## src/rtl/apb_master_arbiter.sv

```systemverilog
// Round-robin APB master: two local requesters share one APB bus, with one-hot PSEL from the address MSB.
// Optional PREADY watchdog with per-requester ERR outputs when APB_TIMEOUT_EN is defined.
//
// state  | meaning
// IDLE   | bus free; arbitrate, handshake and latch the winner's payload
// SETUP  | PSEL asserted, PENABLE low, one cycle only
// ACCESS | PENABLE high; wait for PREADY (or the watchdog), then release the bus
module apb_master_arbiter #(
    parameter int DATA_WIDTH     = 32,
    parameter int ADDR_WIDTH     = 32,
    parameter int SLAVE_NUM      = 2,
    parameter int TIMEOUT_CYCLES = 16
) (
    input  logic                  PCLK,
    input  logic                  PRESETn,
    input  logic                  REQ0_VALID,
    input  logic                  REQ0_WRITE,
    input  logic [ADDR_WIDTH-1:0] REQ0_ADDR,
    input  logic [DATA_WIDTH-1:0] REQ0_WDATA,
    output logic                  REQ0_READY,
    output logic                  REQ0_DONE,
    output logic [DATA_WIDTH-1:0] REQ0_RDATA,
    input  logic                  REQ1_VALID,
    input  logic                  REQ1_WRITE,
    input  logic [ADDR_WIDTH-1:0] REQ1_ADDR,
    input  logic [DATA_WIDTH-1:0] REQ1_WDATA,
    output logic                  REQ1_READY,
    output logic                  REQ1_DONE,
    output logic [DATA_WIDTH-1:0] REQ1_RDATA,
`ifdef APB_TIMEOUT_EN
    output logic                  REQ0_ERR,
    output logic                  REQ1_ERR,
`endif
    output logic [SLAVE_NUM-1:0]  PSEL,
    output logic                  PENABLE,
    output logic                  PWRITE,
    output logic [ADDR_WIDTH-1:0] PADDR,
    output logic [DATA_WIDTH-1:0] PWDATA,
    input  logic [DATA_WIDTH-1:0] PRDATA,
    input  logic                  PREADY
);

    typedef enum logic [1:0] {ST_IDLE, ST_SETUP, ST_ACCESS} state_t;

    localparam logic [SLAVE_NUM-1:0] PSEL_S0 = SLAVE_NUM'(1);
    localparam logic [SLAVE_NUM-1:0] PSEL_S1 = SLAVE_NUM'(2);

    state_t                state_q, state_d;
    logic                  last_grant_q, last_grant_d;
    logic                  gnt_idx_q, gnt_idx_d;
    logic [SLAVE_NUM-1:0]  psel_q, psel_d;
    logic                  penable_q, penable_d;
    logic                  pwrite_q, pwrite_d;
    logic [ADDR_WIDTH-1:0] paddr_q, paddr_d;
    logic [DATA_WIDTH-1:0] pwdata_q, pwdata_d;
    logic                  done0_q, done0_d, done1_q, done1_d;
    logic [DATA_WIDTH-1:0] rdata0_q, rdata0_d, rdata1_q, rdata1_d;
    logic                  grant0, grant1;
    logic [ADDR_WIDTH-1:0] sel_addr;
    logic                  timeout_hit;
    logic                  xfer_end;

`ifdef APB_TIMEOUT_EN
    localparam int CNT_W = (TIMEOUT_CYCLES > 1) ? $clog2(TIMEOUT_CYCLES) : 1;
    logic [CNT_W-1:0] wait_cnt_q, wait_cnt_d;
    logic             err0_q, err0_d, err1_q, err1_d;

    assign timeout_hit = (wait_cnt_q == '0) & ~PREADY;
    assign REQ0_ERR    = err0_q;
    assign REQ1_ERR    = err1_q;
`else
    assign timeout_hit = 1'b0;
`endif

    // last_grant_q=1 means REQ1 won last, so REQ0 has priority on a tie
    assign grant0   = REQ0_VALID & (~REQ1_VALID | last_grant_q);
    assign grant1   = REQ1_VALID & (~REQ0_VALID | ~last_grant_q);
    assign sel_addr = grant1 ? REQ1_ADDR : REQ0_ADDR;
    assign xfer_end = (state_q == ST_ACCESS) & (PREADY | timeout_hit);

    always_ff @(posedge PCLK or negedge PRESETn) begin
        if (!PRESETn) state_q <= ST_IDLE;
        else          state_q <= state_d;
    end

    always_comb begin
        state_d = state_q;
        case (state_q)
            ST_IDLE:   if (grant0 | grant1) state_d = ST_SETUP;
            ST_SETUP:  state_d = ST_ACCESS;
            ST_ACCESS: if (xfer_end) state_d = ST_IDLE;
            default:   state_d = ST_IDLE;
        endcase
    end

    always_comb begin
        REQ0_READY = (state_q == ST_IDLE) & grant0;
        REQ1_READY = (state_q == ST_IDLE) & grant1;
        REQ0_DONE  = done0_q;
        REQ1_DONE  = done1_q;
        REQ0_RDATA = rdata0_q;
        REQ1_RDATA = rdata1_q;
        PSEL       = psel_q;
        PENABLE    = penable_q;
        PWRITE     = pwrite_q;
        PADDR      = paddr_q;
        PWDATA     = pwdata_q;
    end

    always_comb begin
        last_grant_d = last_grant_q;
        gnt_idx_d    = gnt_idx_q;
        psel_d       = psel_q;
        penable_d    = penable_q;
        pwrite_d     = pwrite_q;
        paddr_d      = paddr_q;
        pwdata_d     = pwdata_q;
        rdata0_d     = rdata0_q;
        rdata1_d     = rdata1_q;
        done0_d      = 1'b0;
        done1_d      = 1'b0;
`ifdef APB_TIMEOUT_EN
        wait_cnt_d   = wait_cnt_q;
        err0_d       = 1'b0;
        err1_d       = 1'b0;
`endif
        case (state_q)
            ST_IDLE: begin
                if (grant0 | grant1) begin
                    gnt_idx_d    = grant1;
                    last_grant_d = grant1;
                    pwrite_d     = grant1 ? REQ1_WRITE : REQ0_WRITE;
                    paddr_d      = sel_addr;
                    pwdata_d     = grant1 ? REQ1_WDATA : REQ0_WDATA;
                    psel_d       = sel_addr[ADDR_WIDTH-1] ? PSEL_S1 : PSEL_S0;
                end
            end
            ST_SETUP: begin
                penable_d = 1'b1;
`ifdef APB_TIMEOUT_EN
                wait_cnt_d = CNT_W'(TIMEOUT_CYCLES - 1);
`endif
            end
            ST_ACCESS: begin
                if (xfer_end) begin
                    psel_d    = '0;
                    penable_d = 1'b0;
                    done0_d   = ~gnt_idx_q;
                    done1_d   = gnt_idx_q;
                    if (PREADY & ~pwrite_q) begin
                        if (gnt_idx_q) rdata1_d = PRDATA;
                        else           rdata0_d = PRDATA;
                    end
`ifdef APB_TIMEOUT_EN
                    err0_d = timeout_hit & ~gnt_idx_q;
                    err1_d = timeout_hit & gnt_idx_q;
`endif
                end
`ifdef APB_TIMEOUT_EN
                else begin
                    wait_cnt_d = wait_cnt_q - 1'b1;
                end
`endif
            end
            default: ;
        endcase
    end

    always_ff @(posedge PCLK or negedge PRESETn) begin
        if (!PRESETn) begin
            last_grant_q <= 1'b1;
            gnt_idx_q    <= 1'b0;
            psel_q       <= '0;
            penable_q    <= 1'b0;
            pwrite_q     <= 1'b0;
            paddr_q      <= '0;
            pwdata_q     <= '0;
            rdata0_q     <= '0;
            rdata1_q     <= '0;
            done0_q      <= 1'b0;
            done1_q      <= 1'b0;
`ifdef APB_TIMEOUT_EN
            wait_cnt_q   <= '0;
            err0_q       <= 1'b0;
            err1_q       <= 1'b0;
`endif
        end else begin
            last_grant_q <= last_grant_d;
            gnt_idx_q    <= gnt_idx_d;
            psel_q       <= psel_d;
            penable_q    <= penable_d;
            pwrite_q     <= pwrite_d;
            paddr_q      <= paddr_d;
            pwdata_q     <= pwdata_d;
            rdata0_q     <= rdata0_d;
            rdata1_q     <= rdata1_d;
            done0_q      <= done0_d;
            done1_q      <= done1_d;
`ifdef APB_TIMEOUT_EN
            wait_cnt_q   <= wait_cnt_d;
            err0_q       <= err0_d;
            err1_q       <= err1_d;
`endif
        end
    end

endmodule

```

## config.mk

```make
export PLATFORM = ihp-sg13g2
export DESIGN_NAME = apb_master_arbiter
export DESIGN_NICKNAME = d
export VERILOG_FILES = /design/src/rtl/apb_master_arbiter.sv
export SDC_FILE = /design/constraint.sdc
export NUM_CORES = 1
export LEC_CHECK = 0
export BUFFER_PORTS_ARGS = -buffer_cell sg13g2_buf_4
export CAP_MARGIN = 15
export CORE_MARGIN = 20
export CORE_UTILIZATION = 53
export DETAILED_ROUTE_END_ITERATION = 7
export PLACE_DENSITY = 0.94
export SLEW_MARGIN = 25
export SYNTH_ARGS = -nofsm -noshare
export SYNTH_HDL_FRONTEND = slang
export SYNTH_SLANG_ARGS = --single-unit
```

## constraint.sdc

```tcl
create_clock -name PCLK -period 2.45 [get_ports PCLK]
set_input_delay 0.49 -clock PCLK [delete_from_list [all_inputs] [get_ports PCLK]]
set_output_delay 0.49 -clock PCLK [all_outputs]
set_load 0.02 [all_outputs]
```

==> results of run 1 <==
-- cell families after synthesis --
| logic type | share of synthesized area |
|---|---|
| multiplexers | 0.1016 |
| AO/OA/AOI/OAI | 0.06044 |
| buffers and inverters | 0.06076 |
| flip-flops | 0.5881 |
| AND/OR/NAND/NOR | 0.1891 |
-- synth_stat cells --
library cell / count
or2_2: 1
buf_2: 22
nand4_1: 128
buf_4: 1
inv_1: 8
a21oi_1: 1
nand2b_1: 3
dfrbpq_1: 138
a21o_1: 2
and3_1: 1
or2_1: 1
buf_1: 38
o21ai_1: 66
mux2_2: 4
nand3b_1: 1
nor3_2: 2
buf_8: 7
mux2_1: 60
nor2_1: 4
nand2_1: 4
a221oi_1: 2
and2_1: 2
nand3_1: 64
nor3_1: 1
a22oi_1: 3
nor2b_1: 1
-- final cells by class --
class | count | area, um2
repair buffers | 416 | 5227
inverters | 8 | 43.55
clock inverters | 10 | 54.43
multi-input cells | 351 | 4037
flip-flops and latches | 138 | 6760
clock buffers | 49 | 1504
fillers | 647 | 3471
-- where the power goes --
group	internal [mW]	switching (mW)
clock network	1.95	0.846
logic	1.77	2.04
registers	4.54	0.495
-- worst max-delay path by stage --
stage                           start                          to  slack, ps  depth (start not counted)
2_1_floorplan  state_q[1]$_DFFE_PN0P_                  REQ1_READY       1040                          6
3_3_place_gp                   PREADY  REQ0_RDATA[19]$_DFFE_PN0P_        710                          6
3_5_place_dp                   PREADY  REQ0_RDATA[15]$_DFFE_PN0P_        600                          6
4_1_cts        state_q[1]$_DFFE_PN0P_                  REQ0_READY        710                          3
5_1_grt        state_q[1]$_DFFE_PN0P_                  REQ0_READY        620                          3
6_report                   REQ1_VALID                  REQ0_READY        740                          5
-- registers in the layout (all words and copies together) (netlist names) --
| register | count |
|---|---|
| PWDATA | 32 |
| PENABLE | 1 |
| REQ1_DONE | 1 |
| PWRITE | 1 |
| PADDR | 32 |
| gnt_idx_q | 1 |
| REQ0_DONE | 1 |
| state_q | 2 |
| REQ1_RDATA | 32 |
| PSEL | 2 |
| REQ0_RDATA | 32 |
| last_grant_q | 1 |
-- stage by stage --
stage	cell area (um2)	total power, mW
final	17630	11.64
after global routing	17630	12.07
after CTS	17630	11.63
after detailed placement	16070	8.758
after global placement	16070	8.549
after floorplan	11500	6.745
-- placed cells by master (no fill, tap or decap), types with 3 or more instances in the layout --
master,netlist,routed
buf_4,1,304
nand2_1,4,4
nand3_1,64,64
nand4_1,128,128
buf_1,38,111
mux2_1,60,60
buf_8,7,33
dfrbpq_1,138,138
o21ai_1,66,66
nor2_1,4,4
inv_1,8,18
buf_16,0,16
nand2b_1,3,3
mux2_2,4,4
a22oi_1,3,3
-- per-layer routing --
layer	track usage	wire, um
Metal5	0	57
Metal4	0.01012	2296
Metal3	0.2129	16340
Metal2	0.3607	18780
==> summary.txt, run 1 <==
Clocking
  • Worst-skew pair later-pin latency: 370 ps
  • Clk root buf: buf_8
  • Setup Buffers After CTS: 0
  • CTS tree: done
  • Number of CTS-inserted buffers: 49
  • Clk pin slew, worst setup/hold paths: 20 ps
  • Clk buf depth: 3
  • H-tree lvl count: 5
  • # resized after CTS: 0
  • Clock sinks: 138
  • Hold_buf cts: 0

Placed design
  • DP HPWL: 29450 um
  • GPL Wtd Cong: 0.6576
  • Pre-CTS setup slack: 595.9 ps
  • PortBufs: 302
  • Cell total after placement: 913

Global route
  • Gr ovfl total: 0
  • Vias in the first global route: 6660
  • Global-route wire length before repair: 55020 um
  • Pin count of the biggest net entering global routing: 17
  • Initial antenna violation count: 0
  • Tot GR Track Use: 0.1413

Routing
  • DRT antenna net count: 0
  • Wire per inst: 38.56 um
  • Vias per cell: 6.872
  • Drc violations: 0
  • Routed WL: 37480 um
  • DRT Pass-1 Iters: 5
  • Drt first-iter violations: 799
  • Via count: 6680

STA
  • Worst Tran Pin Value: 336.4 ps
  • Clk_skew: 14.64 ps
  • Hold Fails Final Rpt: 0
  • Worst slew margin: 0.8658
  • Max-fanout violation count: 1
  • RSZ-0062 raised after global routing: false
  • F_max: 583.4 MHz
  • Final period util: 0.6996
  • Post-layout min period: 1714 ps
  • Final setup vio count: 0
  • WHS: 281.0 ps
  • Final TNS setup: 0 ps
  • Final slew viol count: 0
  • Worst setup margin: 736.0 ps

Setup path
  • Kind of critical path: input pin to output port
  • Crit Path Max Fanout: 7
  • WP buf/inv: 3
  • R2r setup slk: 790 ps
  • CP delay by family, top: simple AND/OR/NAND/NOR gates
  • CP max-delay cell: nand2_1
  • R2R Path Start: state_q[1]$_DFFE_PN0P_
  • Max incr delay on CP: 230 ps
  • Crit-path cells: buf_4 > buf_1 > nand2_1 > and3_1 > buf_4
  • CP Data Required Time: 1960 ps
  • Arrival @ worst endpoint: 1220 ps
  • Setup crit start kind: input pin
  • Crit. End Element: output port
  • Reg2reg path depth: 7
  • Critical Path Most Common Cell: buf_4
  • RR Endpoint: PADDR[7]$_DFFE_PN0P_

Finish
  • Synth-to-Final Area Change: 53.33%
  • Final-stage net count: 1131
  • Post-layout util: 0.8355
  • Share of cells above drive strength 1: 0.3714
  • N_diodes: 0
  • Non-Filler Instances: 972

Logic synthesis
  • Cell count after synthesis: 565
  • Avg Cell Area, Syn: 20.35 um2
  • Area leader, netlist: dfrbpq_1
  • Ys Warns: 1
  • Synth top area share: 0.5881
  • Sequential-to-total area share from yosys stat: 0.5881
  • Dominant cells by area after synthesis: dfrbpq_1 59%, nand4_1 12%, mux2_1 9.5%
  • Post-Syn Area: 11500 um2
  • Unique masters post-synth: 26
  • Synth Net Count: 732
  • Synth Register Bits: 138

Floorplan
  • DIE AREA: 35070 um2
  • Tapcell count: 0
  • Die height: 187.3 um
  • Row count: 38
  • Die Span X: 187.3 um
  • Initial Util: 0.5449
  • Core ar.: 21100 um2
  • IO Pins: 303

Worst hold path
  • Hold path depth: 1
  • HP Start: gnt_idx_q$_DFFE_PN0P_
  • Hold path endpoint: REQ0_DONE$_DFF_PN0_
  • Worst Hold Class: flip-flop to flip-flop

Run status
  • Status: finished with violations
  • Failing checks: max-fanout violations

Pwr
  • Leak pwr: 424.0 nW
  • Worst vdd ir: 8.808 mV
  • PwrDens: 660.5 nW/um2

Flow run
  • Max_cap viols: 0
Power figures use the tool's default switching activity.
==> inputs of run 2 (changes only) <==
Settings changed: ABC_AREA set to 1, CORE_UTILIZATION 53 to 49, PLACE_DENSITY 0.94 to 0.88.
Clock period 2.45 ns to 1.6 ns, I/O delays scaled along.
==> summary.txt, run 2 <==
Clocking
  • Clk pin slew, worst setup/hold paths: 20 ps
  • Hold_buf cts: 0
  • Clk root buf: buf_8
  • Worst-skew pair later-pin latency: 360 ps
  • H-tree lvl count: 5
  • Clk buf depth: 3
  • CTS tree: done
  • # resized after CTS: 0
  • Number of CTS-inserted buffers: 49
  • Clock sinks: 138
  • Setup Buffers After CTS: 0

Logic synthesis
  • Synth top area share: 0.5711
  • Sequential-to-total area share from yosys stat: 0.5711
  • Cell count after synthesis: 686
  • Synth Register Bits: 138
  • Synth cell count leaders: 260 x nand3_1, 138 x dfrbpq_1, 122 x nand2_2
  • Post-Syn Area: 11840 um2
  • Avg Cell Area, Syn: 17.26 um2
  • Ys Warns: 1
  • Unique masters post-synth: 18
  • Dominant cells by area after synthesis: dfrbpq_1 57%, nand3_1 20%, nand2_2 11%
  • Count leader, synth: nand3_1
  • Area leader, netlist: dfrbpq_1
  • Synth Net Count: 853
  • Most frequently used flop master after synthesis: dfrbpq_1

Global route
  • Global-route wire length before repair: 52360 um
  • Vias in the first global route: 6841
  • Gr ovfl total: 0
  • Tot GR Track Use: 0.1218
  • Pin count of the biggest net entering global routing: 17
  • Initial antenna violation count: 0

STA
  • Final period util: 0.9163
  • Max-fanout violation count: 1
  • F_max: 682.1 MHz
  • Worst setup margin: 133.9 ps
  • Hold Fails Final Rpt: 0
  • Final TNS setup: 0 ps
  • Worst Tran Pin Value: 273.1 ps
  • Final setup vio count: 0
  • Final slew viol count: 0
  • Clk_skew: 9.299 ps
  • RSZ-0062 raised after global routing: false
  • Post-layout min period: 1466 ps
  • Worst slew margin: 0.8911

Finish
  • Final-stage net count: 1264
  • N_diodes: 0
  • Non-Filler Instances: 1105
  • Post-layout util: 0.7718
  • Share of cells above drive strength 1: 0.4407
  • Fillers: 935
  • Multi-input gate area: 4451 um2
  • Commonest cells after routing, fill and taps aside: 303 x buf_4, 260 x nand3_1, 138 x dfrbpq_1
  • Register area: 6760 um2
  • Synth-to-Final Area Change: 52.85%
  • Most common cell after layout, fill and taps aside: buf_4

Setup path
  • Arrival @ worst endpoint: 1150 ps
  • Crit-path cells: nor2_1 > o21ai_1 > nor2_1 > buf_4
  • Critical Path Most Common Cell: nor2_1
  • CP Data Required Time: 1280 ps
  • Crit. End Element: output port
  • Kind of critical path: flip-flop to output port
  • Max incr delay on CP: 210 ps
  • CP max-delay cell: dfrbpq_1
  • Setup crit start kind: flip-flop
  • Crit Path Max Fanout: 3

Routing
  • Drc violations: 0
  • Vias per cell: 5.891
  • Drt first-iter violations: 444
  • DRT Pass-1 Iters: 4
  • Via count: 6510
  • DRT antenna net count: 0
  • Wire per inst: 31.61 um
  • Routed WL: 34920 um

Floorplan
  • Die height: 195.4 um
  • Initial Util: 0.5050
  • IO Pins: 303
  • Row count: 40
  • DIE AREA: 38190 um2
  • Die Span X: 195.4 um
  • Core ar.: 23440 um2
  • Tapcell count: 0

Placed design
  • PortBufs: 302
  • GPL Wtd Cong: 0.6575
  • DP HPWL: 27670 um
  • Pre-CTS setup slack: 169.3 ps
  • Cell total after placement: 1046

Pwr
  • Overall Power: 17.73 mW
  • Gate power share: 0.333
  • Worst vdd ir: 13.36 mV
  • Sequential Power Share: 0.428
  • Clock power share: 0.239
  • Switch Pwr: 5.181 mW
  • P_int: 12.55 mW
  • Switching Share: 0.2923
  • PwrDens: 979.8 nW/um2
  • Leak pwr: 525.4 nW

Run status
  • Failing checks: max-fanout violations
  • Status: finished with violations

Worst hold path
  • Worst Hold Class: input pin to flip-flop

Flow run
  • Max_cap viols: 0
## run 2: cell count changes in the layout (fill, tap and decap cells not counted), moves of 3 or more
cell	before	now
buf_1	111	105
o21ai_1	66	3
nand2_2	0	122
nand4_1	128	0
nand3_1	64	260
mux2_2	4	0
a22oi_1	3	0
nand2_1	4	85
buf_2	1	8
mux2_1	60	0
## run 2: cell families after synthesis
kind of cell	count (synthesis)	synth area share
AOI/OAI and AO/OA	5	0.003832
and+or+nand+nor	478	0.3722
DFF	138	0.5711
buffers and inverters	65	0.05288
## run 2: area by class of cell
type / count / share of cell area
flip-flops and latches: 138 / 0.3736
repair buffers: 418 / 0.2918
multi-input cells: 483 / 0.2460
clock buffers: 49 / 0.08313
clock inverters: 10 / 0.003008
inverters: 7 / 0.002407
## run 2: final timing paths
check | startpoint | to | slack, ps | cells after the start
max | state_q[0]$_DFFE_PN0P_ | REQ0_READY | 130 | 4
min | PRDATA[0] | REQ1_RDATA[0]$_DFFE_PN0P_ | 140 | 3
max reg2reg | state_q[0]$_DFFE_PN0P_ | PWDATA[1]$_DFFE_PN0P_ | 320 | 7
min reg2reg | REQ0_RDATA[5]$_DFFE_PN0P_ | REQ0_RDATA[5]$_DFFE_PN0P_ | 290 | 2
max in group asynchronous | PRESETn | REQ1_RDATA[20]$_DFFE_PN0P_ | 870 | 3
min in group asynchronous | PRESETn | REQ0_RDATA[7]$_DFFE_PN0P_ | 350 | 2
## run 2: power by group through the flow
stage | sequential [mW] | clock, mW | combinational, mW
finish | 7.59 | 4.23 | 5.90
detailed placement | 7.59 | 0 | 5.84
global placement | 7.56 | 0 | 5.69
global route | 7.71 | 4.41 | 6.35
CTS | 7.60 | 4.25 | 5.91
floorplan | 8.25 | 0 | 2.11
## run 2: worst max-delay path, delay by kind of cell (launching register included)
kind	cells	cell delay [ps]
buffers and inverters	1	170
flip-flops	1	210
AND/OR/NAND/NOR	2	320
AO/OA/AOI/OAI	1	90
## run 2: per-stage QoR
step / area, um2 / hold slack [ps]
2_1_floorplan: 11840 / 293.8
3_3_place_gp: 16530 / 278.3
3_5_place_dp: 16530 / 282.7
4_1_cts: 18090 / 110.2
5_1_grt: 18090 / 119.5
6_report: 18090 / 136.5
## run 2: layer usage
metal   wire length, um  GRT usage  vias to the layer above
Metal3            16330     0.1989                      170
Metal4              904   0.002899                        2
Metal5                6          0                        -
Metal2            17680     0.2962                     3072
Metal1                -          -                     3266
==> inputs of run 3 (changes only) <==
Settings changed: CORE_UTILIZATION 49 to 53, PLACE_DENSITY 0.88 to 0.94.
Clock period 1.6 ns to 1.85 ns, I/O delays scaled along.
==> summary.txt, run 3 (same netlist as run 2, synthesis figures left out) <==
Routing
  • Drt first-iter violations: 459
  • DRT antenna net count: 0
  • Vias per cell: 6.064
  • Routed WL: 36210 um
  • Drc violations: 0
  • Via count: 6670
  • Wire per inst: 32.92 um
  • DRT Pass-1 Iters: 5

Finish
  • Commonest cells after routing, fill and taps aside: 303 x buf_4, 260 x nand3_1, 138 x dfrbpq_1
  • Most common cell after layout, fill and taps aside: buf_4
  • Share of cells above drive strength 1: 0.4345
  • Final instance area: 18010 um2
  • Post-layout util: 0.8400
  • Final-stage net count: 1259
  • Fillers: 666
  • N_diodes: 0
  • Synth-to-Final Area Change: 52.16%

Clocking
  • # resized after CTS: 0
  • Worst-skew pair later-pin latency: 370 ps
  • CTS tree: done
  • Clk pin slew, worst setup/hold paths: 30 ps
  • Hold_buf cts: 0
  • Clock sinks: 138
  • H-tree lvl count: 5
  • Setup Buffers After CTS: 0
  • Clk buf depth: 3
  • Number of CTS-inserted buffers: 49
  • Clk root buf: buf_8

Placed design
  • PortBufs: 302
  • Dpl cell area: 16450 um2
  • DP HPWL: 27210 um
  • GPL Wtd Cong: 0.6464

Worst hold path
  • Worst Hold Class: input pin to flip-flop

Global route
  • Metal3 usage: 0.2132
  • Global Route Metal2 Usage: 0.3300
  • Initial antenna violation count: 0
  • Gr ovfl total: 0
  • Pin count of the biggest net entering global routing: 17
  • Global-route wire length before repair: 54280 um
  • Vias in the first global route: 7019
  • Gr busiest metal: Metal2
  • Tot GR Track Use: 0.1345
  • GR Util Metal4: 0.008675

Floorplan
  • Initial Util: 0.5520
  • Row count: 38
  • Core ar.: 21440 um2
  • Die height: 189.4 um
  • Die Span X: 189.4 um
  • Tapcell count: 0
  • IO Pins: 303
  • DIE AREA: 35890 um2

STA
  • Clk_skew: 18.35 ps
  • Max-fanout violation count: 1
  • Final TNS setup: 0 ps
  • RSZ-0062 raised after global routing: false
  • Worst slew margin: 0.8893
  • Post-layout min period: 1571 ps
  • Final period util: 0.8490
  • F_max: 636.7 MHz
  • Hold Fails Final Rpt: 0
  • Final setup vio count: 0
  • Final slew viol count: 0
  • Worst Tran Pin Value: 277.6 ps

Setup path
  • Crit Path Max Fanout: 4
  • Kind of critical path: flip-flop to output port
  • Setup crit start kind: flip-flop
  • Crit. End Element: output port
  • Arrival @ worst endpoint: 1200 ps
  • CP Data Required Time: 1480 ps

Pwr
  • Leak pwr: 426.2 nW
  • PwrDens: 855.8 nW/um2
  • Worst vdd ir: 18.86 mV

Run status
  • Failing checks: max-fanout violations
  • Status: finished with violations

Flow run
  • Max_cap viols: 0
## run 3: per-layer routing
layer	part of all wire	wire length, um	vias to the layer above
Metal4	0.049	1768	2
Metal5	0.00033	12	-
Metal3	0.45	16300	277
Metal1	-	-	3248
Metal2	0.50	18140	3143
## run 3: layout make-up
type	count	area, um2	area share
clock buffer	49	1504	0.08351
clock inverter	10	54.43	0.003022
inverter	7	43.55	0.002418
multi-input combinational	483	4451	0.2471
sequential	138	6760	0.3753
timing repair buffer	413	5198	0.2886
## run 3: through the flow
step	setup slack, ps	hold slack [ps]	std cells	total power [mW]
floorplan	551.2	293.8	686	8.962
global placement	401.7	280.4	1041	11.40
detailed placement	337.0	282.4	1041	11.57
CTS	274.6	168.1	1100	15.42
global route	155.0	148.6	1100	16.05
finish	279.3	178.3	1100	15.41
## run 3: path summary, 6_finish.rpt
| kind | startpoint | end | slack [ps] | cells after the start |
|---|---|---|---|---|
| worst min-delay path | PREADY | state_q[1]$_DFFE_PN0P_ | 180 | 2 |
| min in group asynchronous | PRESETn | PSEL[0]$_DFFE_PN0P_ | 380 | 2 |
| max in group asynchronous | PRESETn | PADDR[17]$_DFFE_PN0P_ | 1050 | 3 |
| worst max register to register | state_q[0]$_DFFE_PN0P_ | PWDATA[6]$_DFFE_PN0P_ | 380 | 7 |
| worst min register to register | REQ1_RDATA[13]$_DFFE_PN0P_ | REQ1_RDATA[13]$_DFFE_PN0P_ | 290 | 2 |
| worst max-delay path | state_q[0]$_DFFE_PN0P_ | REQ0_READY | 280 | 4 |
## run 3: power by group
part / switching [mW] / internal [mW] / total, mW
Clock: 1.13 / 2.58 / 3.71
Combinational: 2.85 / 2.28 / 5.13
Sequential: 0.623 / 5.95 / 6.57
Total: 4.61 / 10.8 / 15.4
## run 3: worst max-delay path, stage by stage (launching register included)
cell and delay (ps):
dfrbpq_1 210, nor2_1 130, o21ai_1 140, nor2_1 190
buf_4 170
